File: src/rtl/display_timings.sv
// ---------------------------------------------------------------------------
// display_timings
//   Raster timing generator (default 640x480@60). Walks a pixel position
//   (sx, sy) across the full raster, including blanking. It decodes the
//   horizontal and vertical sync, data enable, and one-clock line/frame
//   pulses from that position. Every output is registered from the *next*
//   coordinate, so all outputs describe the same pixel on every cycle.
//
// Ports
//   clk    in   1      system clock
//   rst_n  in   1      asynchronous reset, active-low
//   pix_en in   1      pixel advance enable (tied high or sub-rate strobe)
//   sx     out  CORDW  horizontal position, 0..H_TOTAL-1
//   sy     out  CORDW  vertical position, 0..V_TOTAL-1
//   hsync  out  1      horizontal sync, active level H_POL
//   vsync  out  1      vertical sync, active level V_POL
//   de     out  1      data enable, high inside the active area
//   frame  out  1      one-clk pulse on entering (0, V_RES)
//   line   out  1      one-clk pulse on entering sx == 0
// ---------------------------------------------------------------------------
module display_timings #(
    parameter int unsigned CORDW  = 10,
    parameter int unsigned H_RES  = 640,
    parameter int unsigned H_FP   = 16,
    parameter int unsigned H_SYNC = 96,
    parameter int unsigned H_BP   = 48,
    parameter int unsigned V_RES  = 480,
    parameter int unsigned V_FP   = 10,
    parameter int unsigned V_SYNC = 2,
    parameter int unsigned V_BP   = 33,
    parameter logic        H_POL  = 1'b0,
    parameter logic        V_POL  = 1'b0
) (
    input  logic             clk,
    input  logic             rst_n,
    input  logic             pix_en,
    output logic [CORDW-1:0] sx,
    output logic [CORDW-1:0] sy,
    output logic             hsync,
    output logic             vsync,
    output logic             de,
    output logic             frame,
    output logic             line
);

    localparam int unsigned H_TOTAL  = H_RES + H_FP + H_SYNC + H_BP;
    localparam int unsigned V_TOTAL  = V_RES + V_FP + V_SYNC + V_BP;
    localparam int unsigned H_HS_BEG = H_RES + H_FP;
    localparam int unsigned H_HS_END = H_RES + H_FP + H_SYNC;
    localparam int unsigned V_VS_BEG = V_RES + V_FP;
    localparam int unsigned V_VS_END = V_RES + V_FP + V_SYNC;

    logic [CORDW-1:0] r_sx;
    logic [CORDW-1:0] r_sy;
    logic             r_hsync;
    logic             r_vsync;
    logic             r_de;
    logic             r_frame;
    logic             r_line;

    logic [CORDW-1:0] w_sx_nxt;
    logic [CORDW-1:0] w_sy_nxt;
    logic             w_hs_act;
    logic             w_vs_act;
    logic             w_de_nxt;
    logic             w_line_nxt;
    logic             w_frame_nxt;

    // Next raster position: wrap x at end of line, then y at end of frame
    always_comb begin
        w_sx_nxt = r_sx + CORDW'(1);
        w_sy_nxt = r_sy;
        if (r_sx == CORDW'(H_TOTAL - 1)) begin
            w_sx_nxt = '0;
            if (r_sy == CORDW'(V_TOTAL - 1)) begin
                w_sy_nxt = '0;
            end else begin
                w_sy_nxt = r_sy + CORDW'(1);
            end
        end
    end

    // Decode strobes from the next position so they land with sx/sy
    always_comb begin
        w_hs_act    = (w_sx_nxt >= CORDW'(H_HS_BEG)) && (w_sx_nxt < CORDW'(H_HS_END));
        w_vs_act    = (w_sy_nxt >= CORDW'(V_VS_BEG)) && (w_sy_nxt < CORDW'(V_VS_END));
        w_de_nxt    = (w_sx_nxt < CORDW'(H_RES)) && (w_sy_nxt < CORDW'(V_RES));
        w_line_nxt  = (w_sx_nxt == '0);
        w_frame_nxt = (w_sx_nxt == '0) && (w_sy_nxt == CORDW'(V_RES));
    end

    // Reset parks on the last pixel so the first advance enters (0,0)
    always_ff @(posedge clk or negedge rst_n) begin
        if (!rst_n) begin
            r_sx    <= CORDW'(H_TOTAL - 1);
            r_sy    <= CORDW'(V_TOTAL - 1);
            r_hsync <= ~H_POL;
            r_vsync <= ~V_POL;
            r_de    <= 1'b0;
            r_frame <= 1'b0;
            r_line  <= 1'b0;
        end else if (pix_en) begin
            r_sx    <= w_sx_nxt;
            r_sy    <= w_sy_nxt;
            r_hsync <= w_hs_act ? H_POL : ~H_POL;
            r_vsync <= w_vs_act ? V_POL : ~V_POL;
            r_de    <= w_de_nxt;
            r_frame <= w_frame_nxt;
            r_line  <= w_line_nxt;
        end else begin
            // Pulses must not stretch across stalled cycles
            r_frame <= 1'b0;
            r_line  <= 1'b0;
        end
    end

    assign sx    = r_sx;
    assign sy    = r_sy;
    assign hsync = r_hsync;
    assign vsync = r_vsync;
    assign de    = r_de;
    assign frame = r_frame;
    assign line  = r_line;

endmodule
File: config.mk
export PLATFORM = asap7
export DESIGN_NAME = display_timings
export DESIGN_NICKNAME = d
export VERILOG_FILES = /design/src/rtl/display_timings.sv
export SDC_FILE = /design/constraint.sdc
export NUM_CORES = 1
export LEC_CHECK = 0
export BUFFER_PORTS_ARGS = -buffer_cell BUFx2_ASAP7_75t_R
export CORE_MARGIN = 1
export CORE_UTILIZATION = 61
export CORNER = TC
export DETAILED_ROUTE_END_ITERATION = 10
export PLACE_DENSITY_LB_ADDON = 0.2
export SLEW_MARGIN = 10
export SYNTH_ARGS = -nofsm -noshare
export SYNTH_HDL_FRONTEND = slang
export SYNTH_SLANG_ARGS = --single-unit
export TNS_END_PERCENT = 50
File: constraint.sdc
# times in ps, capacitances in fF
create_clock -name clk -period 830 [get_ports clk]
set_input_delay 0 -clock clk [delete_from_list [all_inputs] [get_ports clk]]
set_output_delay 0 -clock clk [all_outputs]
set_load 2 [all_outputs]
Word-level counts from Yosys, hierarchy flattened. Index checks and enable logic that the tools add are counted.

Register bits after elaboration: 25. Latch bits: 0. Memory bits (writable): 0. Bits in read-only memories: 0. Bits of input ports: 3. Output and inout bits: 25. Word-level logic and storage cells: 30. Memories: 0.

$add $sub $neg: 2. $mul: 0. Divide/modulo/power cells: 0. Magnitude comparators: 6. Equal/unequal tests: 3. Shifts and indexed selects: 0. Multiplexer cells: 7. Bitwise logic cells: 0. Reductions and logical operators: 5.

Operators by type and width (number): 10-bit two-way mux (3); 10-bit by 1-bit adder with 10-bit output, second input constant (2); 10-bit == test, second input constant (2); 10-bit less-than comparator, second input constant (2); 10-bit by 9-bit less-than comparator with 1-bit output, second input constant (2); 10-bit by 9-bit == test with 1-bit output, second input constant (1); 10-bit greater-or-equal comparator, second input constant (1); 10-bit by 9-bit greater-or-equal comparator with 1-bit output, second input constant (1); 10-bit zero test (1); 1-bit logical AND (4); 1-bit two-way mux (4).

Depth between registers and ports, before layout. Gate-level depths: netlist of the first run.

Depth in word-level cells: 6. Mapped depth: 7. Gate-level depth less buffers: 5.

Least setup slack after synthesis of the first run. No wires, ideal clock.

Path type: reg-to-reg. From: register r_sx[3] (netlist: sx[3]). To: register r_sy[2] (netlist: sy[2]). Library setup time: 20.9 ps. Arrival time: 274.1 ps. Required time: 809.1 ps. Slack: 535.1 ps. Cell stages (with the launch flop): 8. Buffers on the path: 2. Clock period less this slack: 294.9 ps. Path through: DFFASRHQNx1 OR5x1 BUFx6f NOR3x1 BUFx3 AND5x1 AO21x1 AO22x1.

Longest elaborated chain between the ends: 2.

Ends and longest elaborated chain: from (decl) (line 53) `logic [CORDW-1:0] r_sx;`; from (signal assigned) (line 95) `r_sx <= CORDW'(H_TOTAL - 1);`; from (signal assigned) (line 103) `r_sx <= w_sx_nxt;`; 10-bit == test (line 73) `if (r_sx == CORDW'(H_TOTAL - 1)) begin`; 10-bit two-way mux (line 73); to (signal assigned) (line 96) `r_sy <= CORDW'(V_TOTAL - 1);`; to (signal assigned) (line 104) `r_sy <= w_sy_nxt;`; to (decl) (line 54) `logic [CORDW-1:0] r_sy;`.

No other way between the ends. A chain may end at the register's enable or synchronous reset.

Final worst setup path of the first run.
From: register r_sx[3] (netlist: sx[3]). To: register r_frame (netlist: frame).

Longest elaborated chain between the ends: 5. Elaborated cells on any way between the ends: 8. Classes of those cells: 1 x add/sub; 2 x eq/ne; 3 x mux; 2 x reduce/logical.

Ends and longest elaborated chain: 10-bit by 1-bit adder with 10-bit output / 10-bit == test (equally long branches) (line 71, 73); 10-bit two-way mux (line 73); 10-bit zero test / 10-bit by 9-bit == test with 1-bit output (equally long branches) (line 89) `w_frame_nxt = (w_sx_nxt == '0) && (w_sy_nxt == CORDW'(V_RES));`; 1-bit logical AND (*) (line 89); 1-bit two-way mux (*) (line 102) `end else if (pix_en) begin`; to (signal assigned) (line 108) `r_frame <= w_frame_nxt;`; to (decl) (line 58) `logic r_frame;`.

Every way passes the cells marked *; elsewhere a longest branch is shown, timed or not.

==> out/metrics.cfg, run 1 <==
[cts]
clk_pin_slew_worst_paths_ps = 42
clockBufferDepth = 2
cts-resized-gates = 0
h-tree-depth = 1
clock_latency_ps = 50
numCtsBuffers = 3
clock_sinks = 25
cts_tree = built
cts_root_buf = BUFx2

[global_routing]
grt_max_degree = 26
grt_overflow = 0
grtUsageTotal = 0.0779
grt_pass1_vias = 1607
grt_pass1_wl_um = 686

[detailed_routing]
top_layer = M5
wl_m4_um = 43
wl_per_cell_um = 1.56
m3WireLength_um = 210
drc = 0
first_pass_iters = 2
drtIter0Drc = 27
vias_per_cell = 6.36
wirelength_um = 412
m2_length_um = 145
vias = 1679
drtAntennaViolNets = 0

[floorplanning]
die_h_um = 8.17
core_area_um2 = 36.2
ios = 28
die_x_um = 8.17
dieArea_um2 = 66.8
rows = 22
initial_utilization = 0.642

[outcome]
status = finished clean

[power]
combinationalPowerShare = 0.427
p_int_w = 0.0000690
p_total_w = 0.000114
power.density_nw_per_um2 = 4130
switchingPower_w = 0.0000450
pwr-share-seq = 0.440
sw_frac_of_total = 0.395
peakVddDrop_mv = 1.84
p_leak_nw = 19.3
clkPwrFrac = 0.133

[placed_design]
place_congestion = 0.495
io_buffers = 27
dpl.hpwl_um = 314

[timing]
finalHoldViolCount = 0
setup_viol = 0
setup_tns_ps = 0
timing.final.max_slew_violations = 0
rsz0062_at_grt = no
fin_crit_sh = 0.427
finalClockSkew_ps = 5.53
worst_pin_slew_ps = 126
maxSlewHeadroom = 0.605
fmax_mhz = 2820
fin_crit_ps = 355

[synthesis]
yosys_warnings = 1
synth_seq_cells = 25
synth_area_per_cell_um2 = 0.139
syn_inst = 167
synth_compound_area_frac = 0.166
syn_area_um2 = 23.3
synthAdderAreaFrac = 0
synth.distinct_cells = 33
ys_seq_area_frac = 0.408
synth-simple-area-share = 0.263
synth_comb_area_leader = simple AND/OR/NAND/NOR gates
synth_xor_area_frac = 0.0834

[worst_setup_path]
endpoint_kind = register
worst-path-max-fanout = 11
r2r_setup_slack_ps = 475
required_ps = 865
crit_type = reg2reg
r2r-start = sx[3]
reg2reg_depth = 5
crit_path_end = frame
start_kind = register
arrival_ps = 390
cp-startpoint = sx[3]
r2r-end = frame

[finish]
area_delta_synth_final_pct = 18.7
antenna_cells = 0
utilization = 0.761
fin_nets = 224
drive_gt1_frac = 0.323

[min_path]
hp-class = in2reg

[run]
max-cap-violations = 0

## sequential cells by signal, summed over array words and instances (netlist names)
name and cells:
frame 1, de 1, sy 10, hsync 1
sx 10, line 1, vsync 1
## metal layers
| metal | up-vias | track usage |
|---|---|---|
| M7 | - | 0 |
| M1 | 647 | - |
| M3 | 99 | 0.166 |
| M4 | 22 | 0.0266 |
| M6 | 0 | 0 |
| M5 | 0 | 0.0208 |
| M2 | 911 | 0.166 |
## Yosys cell counts
library cell  number  share of area
AO211x2            2          0.020
AO21x1            10          0.038
NOR3x1             2          0.014
XNOR2x1            1         0.0075
OR3x1             15          0.056
OA31x2             1         0.0094
XNOR2x2           11          0.076
OR4x2              2          0.010
OR4x1              4          0.018
NAND2x1            6          0.023
AND4x1             7          0.031
AND5x1             2          0.010
DFFASRHQNx1       25           0.41
OR2x2              5          0.019
AO32x1             1         0.0050
AOI211x1           3          0.023
NAND3x1            1         0.0069
AOI22x1            1         0.0063
AND3x1             2         0.0075
OR5x1              2          0.010
OA211x2            1         0.0050
OAI21x1            4          0.020
BUFx3              2         0.0075
AO22x1             2          0.011
BUFx6f             1         0.0063
INVx1             28          0.053
NOR2x1             5          0.019
TIEHIx1            1         0.0019
OA21x2             3          0.013
AND2x2             9          0.034
OR5x2              1         0.0056
BUFx2              4          0.013
AOI21x1            3          0.015
## through the flow
step           hold WS, ps  area, um^2  setup slack (ps)  instances
6_report              6.26        27.6               475        264
5_1_grt               6.57        27.6               465        264
4_1_cts               5.71        27.6               477        264
3_5_place_dp          23.6        26.9               484        255
3_3_place_gp          23.7        26.9               491        255
2_1_floorplan        -26.7        24.3               535        191
## cell usage in the layout, fill, tap and decap left out, drive strengths merged, types with 3 or more instances in the layout
cell and n:
NAND2 6, NOR2 5, OAI21 4, AOI211 3, OR2 5, OR5 3, TIEHI 25, OR3 15
OA21 3, OR4 6, AND2 9, XNOR2 12, INV 28, AOI21 3, AO21 10, BUF 36
DFFASRHQN 25, AND4 7
## logic make-up (layout without fill, tap and decap cells)
family                 after synthesis  count (layout)
XOR/XNOR                            12              12
buffers and inverters               35              64
AO/OA/AOI/OAI                       31              31
AND/OR/NAND/NOR                     63              63
flip-flops                          25              25
other                                1              25
## power by group through the flow
stage,sequential (W),combinational [W],clock (W)
CTS,0.0000503,0.0000490,0.0000154
finish,0.0000502,0.0000486,0.0000152
detailed placement,0.0000514,0.0000484,0
global placement,0.0000508,0.0000479,0
global route,0.0000511,0.0000511,0.0000163
floorplan,0.0000486,0.0000401,0
## layout make-up
cell class,instances,area [um^2]
sequential,25,9.48
multi-input combinational,106,11.9
fill,197,8.65
inverter,28,1.22
tap,44,1.28
tie,25,1.09
timing repair buffer,32,2.33
clock buffer,4,0.292
## worst min path at each step
stage          slack, ps     to  startpoint  depth (start not counted)
3_3_place_gp          24  sy[0]       rst_n                          1
2_1_floorplan        -27  hsync       rst_n                          0
3_5_place_dp          24  sy[0]       rst_n                          1
4_1_cts                6  sy[5]      pix_en                          4
6_report               6  sy[5]      pix_en                          4
5_1_grt                7  sy[5]      pix_en                          4
## worst max-delay path, cell delays in order (launching register included)
cell and delay, ps:
DFFASRHQNx1 82, OR5x1 86, OR3x1 71, OR4x1 54, AOI211x1 16, OA211x2 29
## timing repair
item | 4_1_cts | 5_1_grt
setup buffers | 0 | 0
hold endpoints to repair | 30 | 0
hold buffers | 5 | 0
Note: power is estimated with default switching activity, not from simulation.
==> inputs of run 2 (changes only) <==
--- a/config.mk
+++ b/config.mk
@@ -7,7 +7,7 @@
 export LEC_CHECK = 0
 export BUFFER_PORTS_ARGS = -buffer_cell BUFx2_ASAP7_75t_R
 export CORE_MARGIN = 1
-export CORE_UTILIZATION = 61
+export CORE_UTILIZATION = 57
 export CORNER = TC
 export DETAILED_ROUTE_END_ITERATION = 10
 export PLACE_DENSITY_LB_ADDON = 0.2
==> constraint.sdc (replaced) <==
# times in ps, capacitances in fF
create_clock -name clk -period 350 [get_ports clk]
set_input_delay 0 -clock clk [delete_from_list [all_inputs] [get_ports clk]]
set_output_delay 0 -clock clk [all_outputs]
set_load 2 [all_outputs]
==> out/metrics.cfg, run 2 (synthesized netlist as in run 1, its figures left out) <==
[placed_design]
dpl-instance-area_um2 = 27.4  ; +1.8%
dpl.hpwl_um = 321  ; +2.2%
place_congestion = 0.498  ; +0.61%
io_buffers = 27  ; unchanged

[floorplanning]
initial_utilization = 0.593  ; -0.0489
ios = 28  ; unchanged
rows = 23  ; +4.5%
die_h_um = 8.39  ; +2.6%
dieArea_um2 = 70.3  ; +5.3%
die_x_um = 8.39  ; +2.6%
core_area_um2 = 39.2  ; +8.2%

[timing]
worst_pin_slew_ps = 125  ; -1.02 ps
setup_tns_ps = 0  ; unchanged
fin_crit_sh = 0.935  ; +0.508
finalHoldViolCount = 0  ; unchanged
setup_viol = 0  ; unchanged
fmax_mhz = 3060  ; +8.4%
rsz0062_at_grt = no
fin_crit_ps = 327  ; -27.3 ps
finalClockSkew_ps = 4.33  ; -1.20 ps
maxSlewHeadroom = 0.608  ; +0.00320
timing.final.max_slew_violations = 0  ; unchanged

[power]
combinationalPowerShare = 0.452  ; +0.025
sw_frac_of_total = 0.390  ; -0.00459
p_int_w = 0.000169  ; +140%
p_leak_nw = 20.0  ; +3.6%
pwr-share-seq = 0.418  ; -0.022
switchingPower_w = 0.000108  ; +140%
power.density_nw_per_um2 = 9850  ; +140%
clkPwrFrac = 0.130  ; -0.003
peakVddDrop_mv = 4.74  ; +160%
p_total_w = 0.000277  ; +140%

[global_routing]
grt_overflow = 0  ; unchanged
grt_max_degree = 26  ; unchanged
grtUsageTotal = 0.0805  ; +0.00264
grt_pass1_vias = 1645  ; +2.4%
grt_pass1_wl_um = 726  ; +5.8%

[finish]
fin_area_um2 = 28.1  ; +1.8%
antenna_cells = 0  ; unchanged
fill_cells = 220  ; +12%
area_delta_synth_final_pct = 20.8
utilization = 0.716  ; -0.0454
fin_nets = 229  ; +2.2%
drive_gt1_frac = 0.338  ; +0.0151
layout_common_cells = 36 x BUFx2, 28 x INVx1, 25 x DFFASRHQNx1, 25 x TIEHIx1, 15 x OR3x1
final_common_cell = BUFx2

[cts]
clk_pin_slew_worst_paths_ps = 40  ; -2 ps
clock_latency_ps = 49  ; about the same
h-tree-depth = 1  ; unchanged
cts_root_buf = BUFx2
postCtsSetupBuffers = 0  ; unchanged
numCtsBuffers = 3  ; unchanged
cts_tree = built
clock_sinks = 25  ; unchanged
clockBufferDepth = 2  ; unchanged

[detailed_routing]
m3WireLength_um = 210  ; unchanged
first_pass_iters = 3  ; +1
drtIter0Drc = 51  ; +89%
m2_length_um = 155  ; +6.9%
vias = 1690  ; +0.66%
wl_per_cell_um = 1.55  ; -0.69%
vias_per_cell = 6.24  ; -1.9%
drtAntennaViolNets = 0  ; unchanged
drc = 0  ; unchanged
wirelength_um = 420  ; +1.9%
wl_m4_um = 39  ; -9.3%

[worst_setup_path]
arrival_ps = 362  ; -29 ps
worst-path-max-fanout = 10  ; -1
start_kind = register
path_delay_family = simple AND/OR/NAND/NOR gates
cp_cell_sequence = OR5x1, OR3x1, OR4x1, AOI211x1, OA211x2
endpoint_kind = register
slowest_stage = DFFASRHQNx1
required_ps = 384  ; -481 ps
crit_buf_inv = 0  ; unchanged
crit_type = reg2reg
max_stage_delay_ps = 79  ; -7 ps

[min_path]
hp-class = in2reg

[outcome]
status = finished clean

[run]
max-cap-violations = 0  ; unchanged

## run 2: worst paths after layout
| check | startpoint | depth (start not counted) | slack [ps] | endpoint |
|---|---|---|---|---|
| max in group asynchronous | rst_n | 4 | 276 | sy[9] |
| hold / removal | pix_en | 4 | 7 | sy[5] |
| hold reg to reg | hsync | 1 | 56 | hsync |
| setup / recovery | sx[4] | 5 | 23 | frame |
| setup reg to reg | sx[4] | 5 | 23 | frame |
| min in group asynchronous | rst_n | 4 | 9 | sy[0] |
## run 2: what timing repair did
| item | in CTS | in global routing |
|---|---|---|
| resized for setup | 0 | 0 |
| hold endpoints to repair | 30 | 0 |
| hold buffers | 5 | 0 |
## run 2: power groups by stage
stage          combinational, W  sequential [W]  clock (W)
4_1_cts                0.000126        0.000116  0.0000371
2_1_floorplan         0.0000950        0.000115          0
3_3_place_gp           0.000124        0.000117          0
3_5_place_dp           0.000125        0.000118          0
5_1_grt                0.000132        0.000118  0.0000385
6_report               0.000125        0.000116  0.0000359
## run 2: stage by stage
| stage | cells | setup slack (ps) | hold WS, ps |
|---|---|---|---|
| 3_3_place_gp | 262 | 37.8 | 24.0 |
| 4_1_cts | 271 | 23.5 | 5.85 |
| 6_report | 271 | 22.7 | 7.35 |
| 2_1_floorplan | 191 | 55.1 | -26.7 |
| 5_1_grt | 271 | 13.1 | 9.76 |
| 3_5_place_dp | 262 | 31.4 | 24.2 |
## run 2: metal layers
layer / part of all wire / GRT usage
M7: 0 / 0
M3: 0.50 / 0.159
M6: 0 / 0
M5: 0.036 / 0.0252
M2: 0.37 / 0.188
M4: 0.093 / 0.0234
## run 2: worst min-delay path: stages
cell	delay (ps)
BUFx2	13
BUFx2	36
NAND2x1	14
OA21x2	16
## run 2: final cells by class
type,instances,area (um^2),area share
multi-input cells,106,11.9,0.423
flip-flops and latches,25,9.48,0.337
repair buffers,37,2.77,0.0986
well taps,46,1.34,0.0477
inverters,28,1.22,0.0436
tie cells,25,1.09,0.0389
clock buffers,4,0.292,0.0104
==> inputs of run 3 (changes only) <==
--- a/config.mk
+++ b/config.mk
@@ -7,10 +7,12 @@
 export LEC_CHECK = 0
 export BUFFER_PORTS_ARGS = -buffer_cell BUFx2_ASAP7_75t_R
 export CORE_MARGIN = 1
-export CORE_UTILIZATION = 57
+export CORE_UTILIZATION = 59
 export CORNER = TC
+export CTS_BUF_LIST = BUFx4_ASAP7_75t_R
 export DETAILED_ROUTE_END_ITERATION = 10
 export PLACE_DENSITY_LB_ADDON = 0.2
+export SETUP_SLACK_MARGIN = 50.0
 export SLEW_MARGIN = 10
 export SYNTH_ARGS = -nofsm -noshare
 export SYNTH_HDL_FRONTEND = slang
==> out/metrics.cfg, run 3 (synthesized netlist as in run 1, its figures left out) <==
[detailed_routing]
drtAntennaViolNets = 0  ; unchanged
drc = 0  ; unchanged
vias = 1780  ; +5.3%
vias_per_cell = 6.38  ; +2.3%
first_pass_iters = 3  ; unchanged
wirelength_um = 458  ; +9.0%
wl_per_cell_um = 1.64  ; +5.9%
drtIter0Drc = 47  ; -7.8%

[worst_setup_path]
required_ps = 388  ; +3 ps
worst-path-max-fanout = 7  ; -3
arrival_ps = 337  ; -24 ps
endpoint_kind = register
r2r-end = frame
max_stage_delay_ps = 72  ; -7 ps
cp_cell_sequence = OR5x1, OR3x2, OR4x1, AOI211x1, OA211x2
start_kind = register
crit_buf_inv = 0  ; unchanged
reg2reg_depth = 5  ; unchanged
r2r-start = sx[1]
crit_type = reg2reg
r2r_setup_slack_ps = 50  ; +27 ps
slowest_stage = DFFASRHQNx1
path_delay_family = simple AND/OR/NAND/NOR gates

[finish]
antenna_cells = 0  ; unchanged
utilization = 0.792  ; +0.0764
drive_gt1_frac = 0.374  ; +0.0367
final_common_cell = BUFx2
layout_common_cells = 32 x BUFx2, 28 x INVx1, 25 x DFFASRHQNx1, 25 x TIEHIx1
fin_nets = 239  ; +4.4%
area_delta_synth_final_pct = 25.7
fill_cells = 189  ; -14%

[timing]
fin_crit_ps = 300  ; -27.5 ps
finalHoldViolCount = 0  ; unchanged
setup_viol = 0  ; unchanged
worst_pin_slew_ps = 127  ; +1.25 ps
fin_crit_sh = 0.857  ; -0.0784
finalClockSkew_ps = 2.67  ; -1.66 ps
rsz0062_at_grt = yes
setup_tns_ps = 0  ; unchanged
fmax_mhz = 3330  ; +9.2%
maxSlewHeadroom = 0.604  ; -0.00390
hold_ws_ps = 7.46  ; +0.105 ps
timing.final.max_slew_violations = 0  ; unchanged

[cts]
clockBufferDepth = 2  ; unchanged
clock_latency_ps = 54  ; +4 ps
cts_root_buf = BUFx4
h-tree-depth = 1  ; unchanged
clock_sinks = 25  ; unchanged
numCtsBuffers = 3  ; unchanged
clk_pin_slew_worst_paths_ps = 26  ; -14 ps
cts_tree = built

[min_path]
hp-class = in2async

[power]
peakVddDrop_mv = 4.91  ; +3.6%
p_total_w = 0.000297  ; +7.3%
power.density_nw_per_um2 = 10200  ; +3.1%
p_leak_nw = 22.3  ; +12%

[global_routing]
grt_pass1_wl_um = 763  ; +5.1%
grt_max_degree = 26  ; unchanged
grtUsageTotal = 0.0860  ; +0.00546
grt_pass1_vias = 1664  ; +1.2%
grt_overflow = 0  ; unchanged

[floorplanning]
rows = 22  ; -4.3%
initial_utilization = 0.630  ; +0.0377
ios = 28  ; unchanged
die_x_um = 8.28  ; -1.3%
core_area_um2 = 36.9  ; -6.0%
dieArea_um2 = 68.5  ; -2.6%
die_h_um = 8.28  ; -1.3%

[placed_design]
io_buffers = 27  ; unchanged
dpl.hpwl_um = 334  ; +4.0%
place_congestion = 0.487  ; -2.3%

[outcome]
status = finished clean

[run]
max-cap-violations = 0  ; unchanged

==> run 3: worst max path at each step <==
stage	startpoint	depth (start not counted)	endpoint
floorplan	sx[3]	7	sy[2]
global placement	sx[4]	5	frame
detailed placement	sx[0]	5	frame
CTS	sx[4]	5	sy[2]
global route	sx[1]	5	frame
finish	sx[1]	5	frame
==> run 3: stage by stage <==
step / instances / instance area (um^2) / setup slack, ps
2_1_floorplan: 191 / 24.3 / 55.1
3_3_place_gp: 260 / 27.4 / 37.1
3_5_place_dp: 260 / 27.4 / 31.1
4_1_cts: 272 / 28.4 / 52.1
5_1_grt: 279 / 29.2 / 44.7
6_report: 279 / 29.2 / 50.1
==> run 3: layout make-up <==
type,instances,area (um^2),share of cell area
Multi-Input combinational cell,106,12.0,0.412
Sequential cell,25,9.48,0.324
Timing Repair Buffer,47,3.70,0.127
Tap cell,44,1.28,0.0439
Inverter,28,1.22,0.0419
Tie cell,25,1.09,0.0374
Clock buffer,4,0.408,0.0140
==> run 3: what timing repair did <==
| item | in CTS | in global routing |
|---|---|---|
| hold buffers | 5 | 0 |
| endpoints found under the setup margin | 7 | 5 |
| resized for setup | 1 | 1 |
| setup buffers | 3 | 7 |
| hold endpoints to repair | 30 | 0 |
| pin swaps | 2 | 2 |
| cloned | 0 | 0 |
==> run 3: power by group <==
| part | switching, W | internal (W) |
|---|---|---|
| combinational | 0.0000671 | 0.0000702 |
| sequential | 0.0000206 | 0.0000937 |
| clock | 0.0000248 | 0.0000207 |
| total | 0.000112 | 0.000185 |
==> run 3: routing by layer <==
| metal | wire [um] | share of wire | vias up | track usage |
|---|---|---|---|---|
| M7 | 0 | 0 | - | 0 |
| M6 | 0 | 0 | 0 | 0 |
| M5 | 8 | 0.017 | 0 | 0.0226 |
| M4 | 47 | 0.10 | 17 | 0.0252 |
| M3 | 243 | 0.53 | 126 | 0.175 |
| M2 | 158 | 0.34 | 960 | 0.195 |
| M1 | - | - | 677 | - |
==> run 3: worst min-delay path: stages <==
cell   delay, ps
BUFx2         13
BUFx2         16
BUFx2         16
BUFx2         55
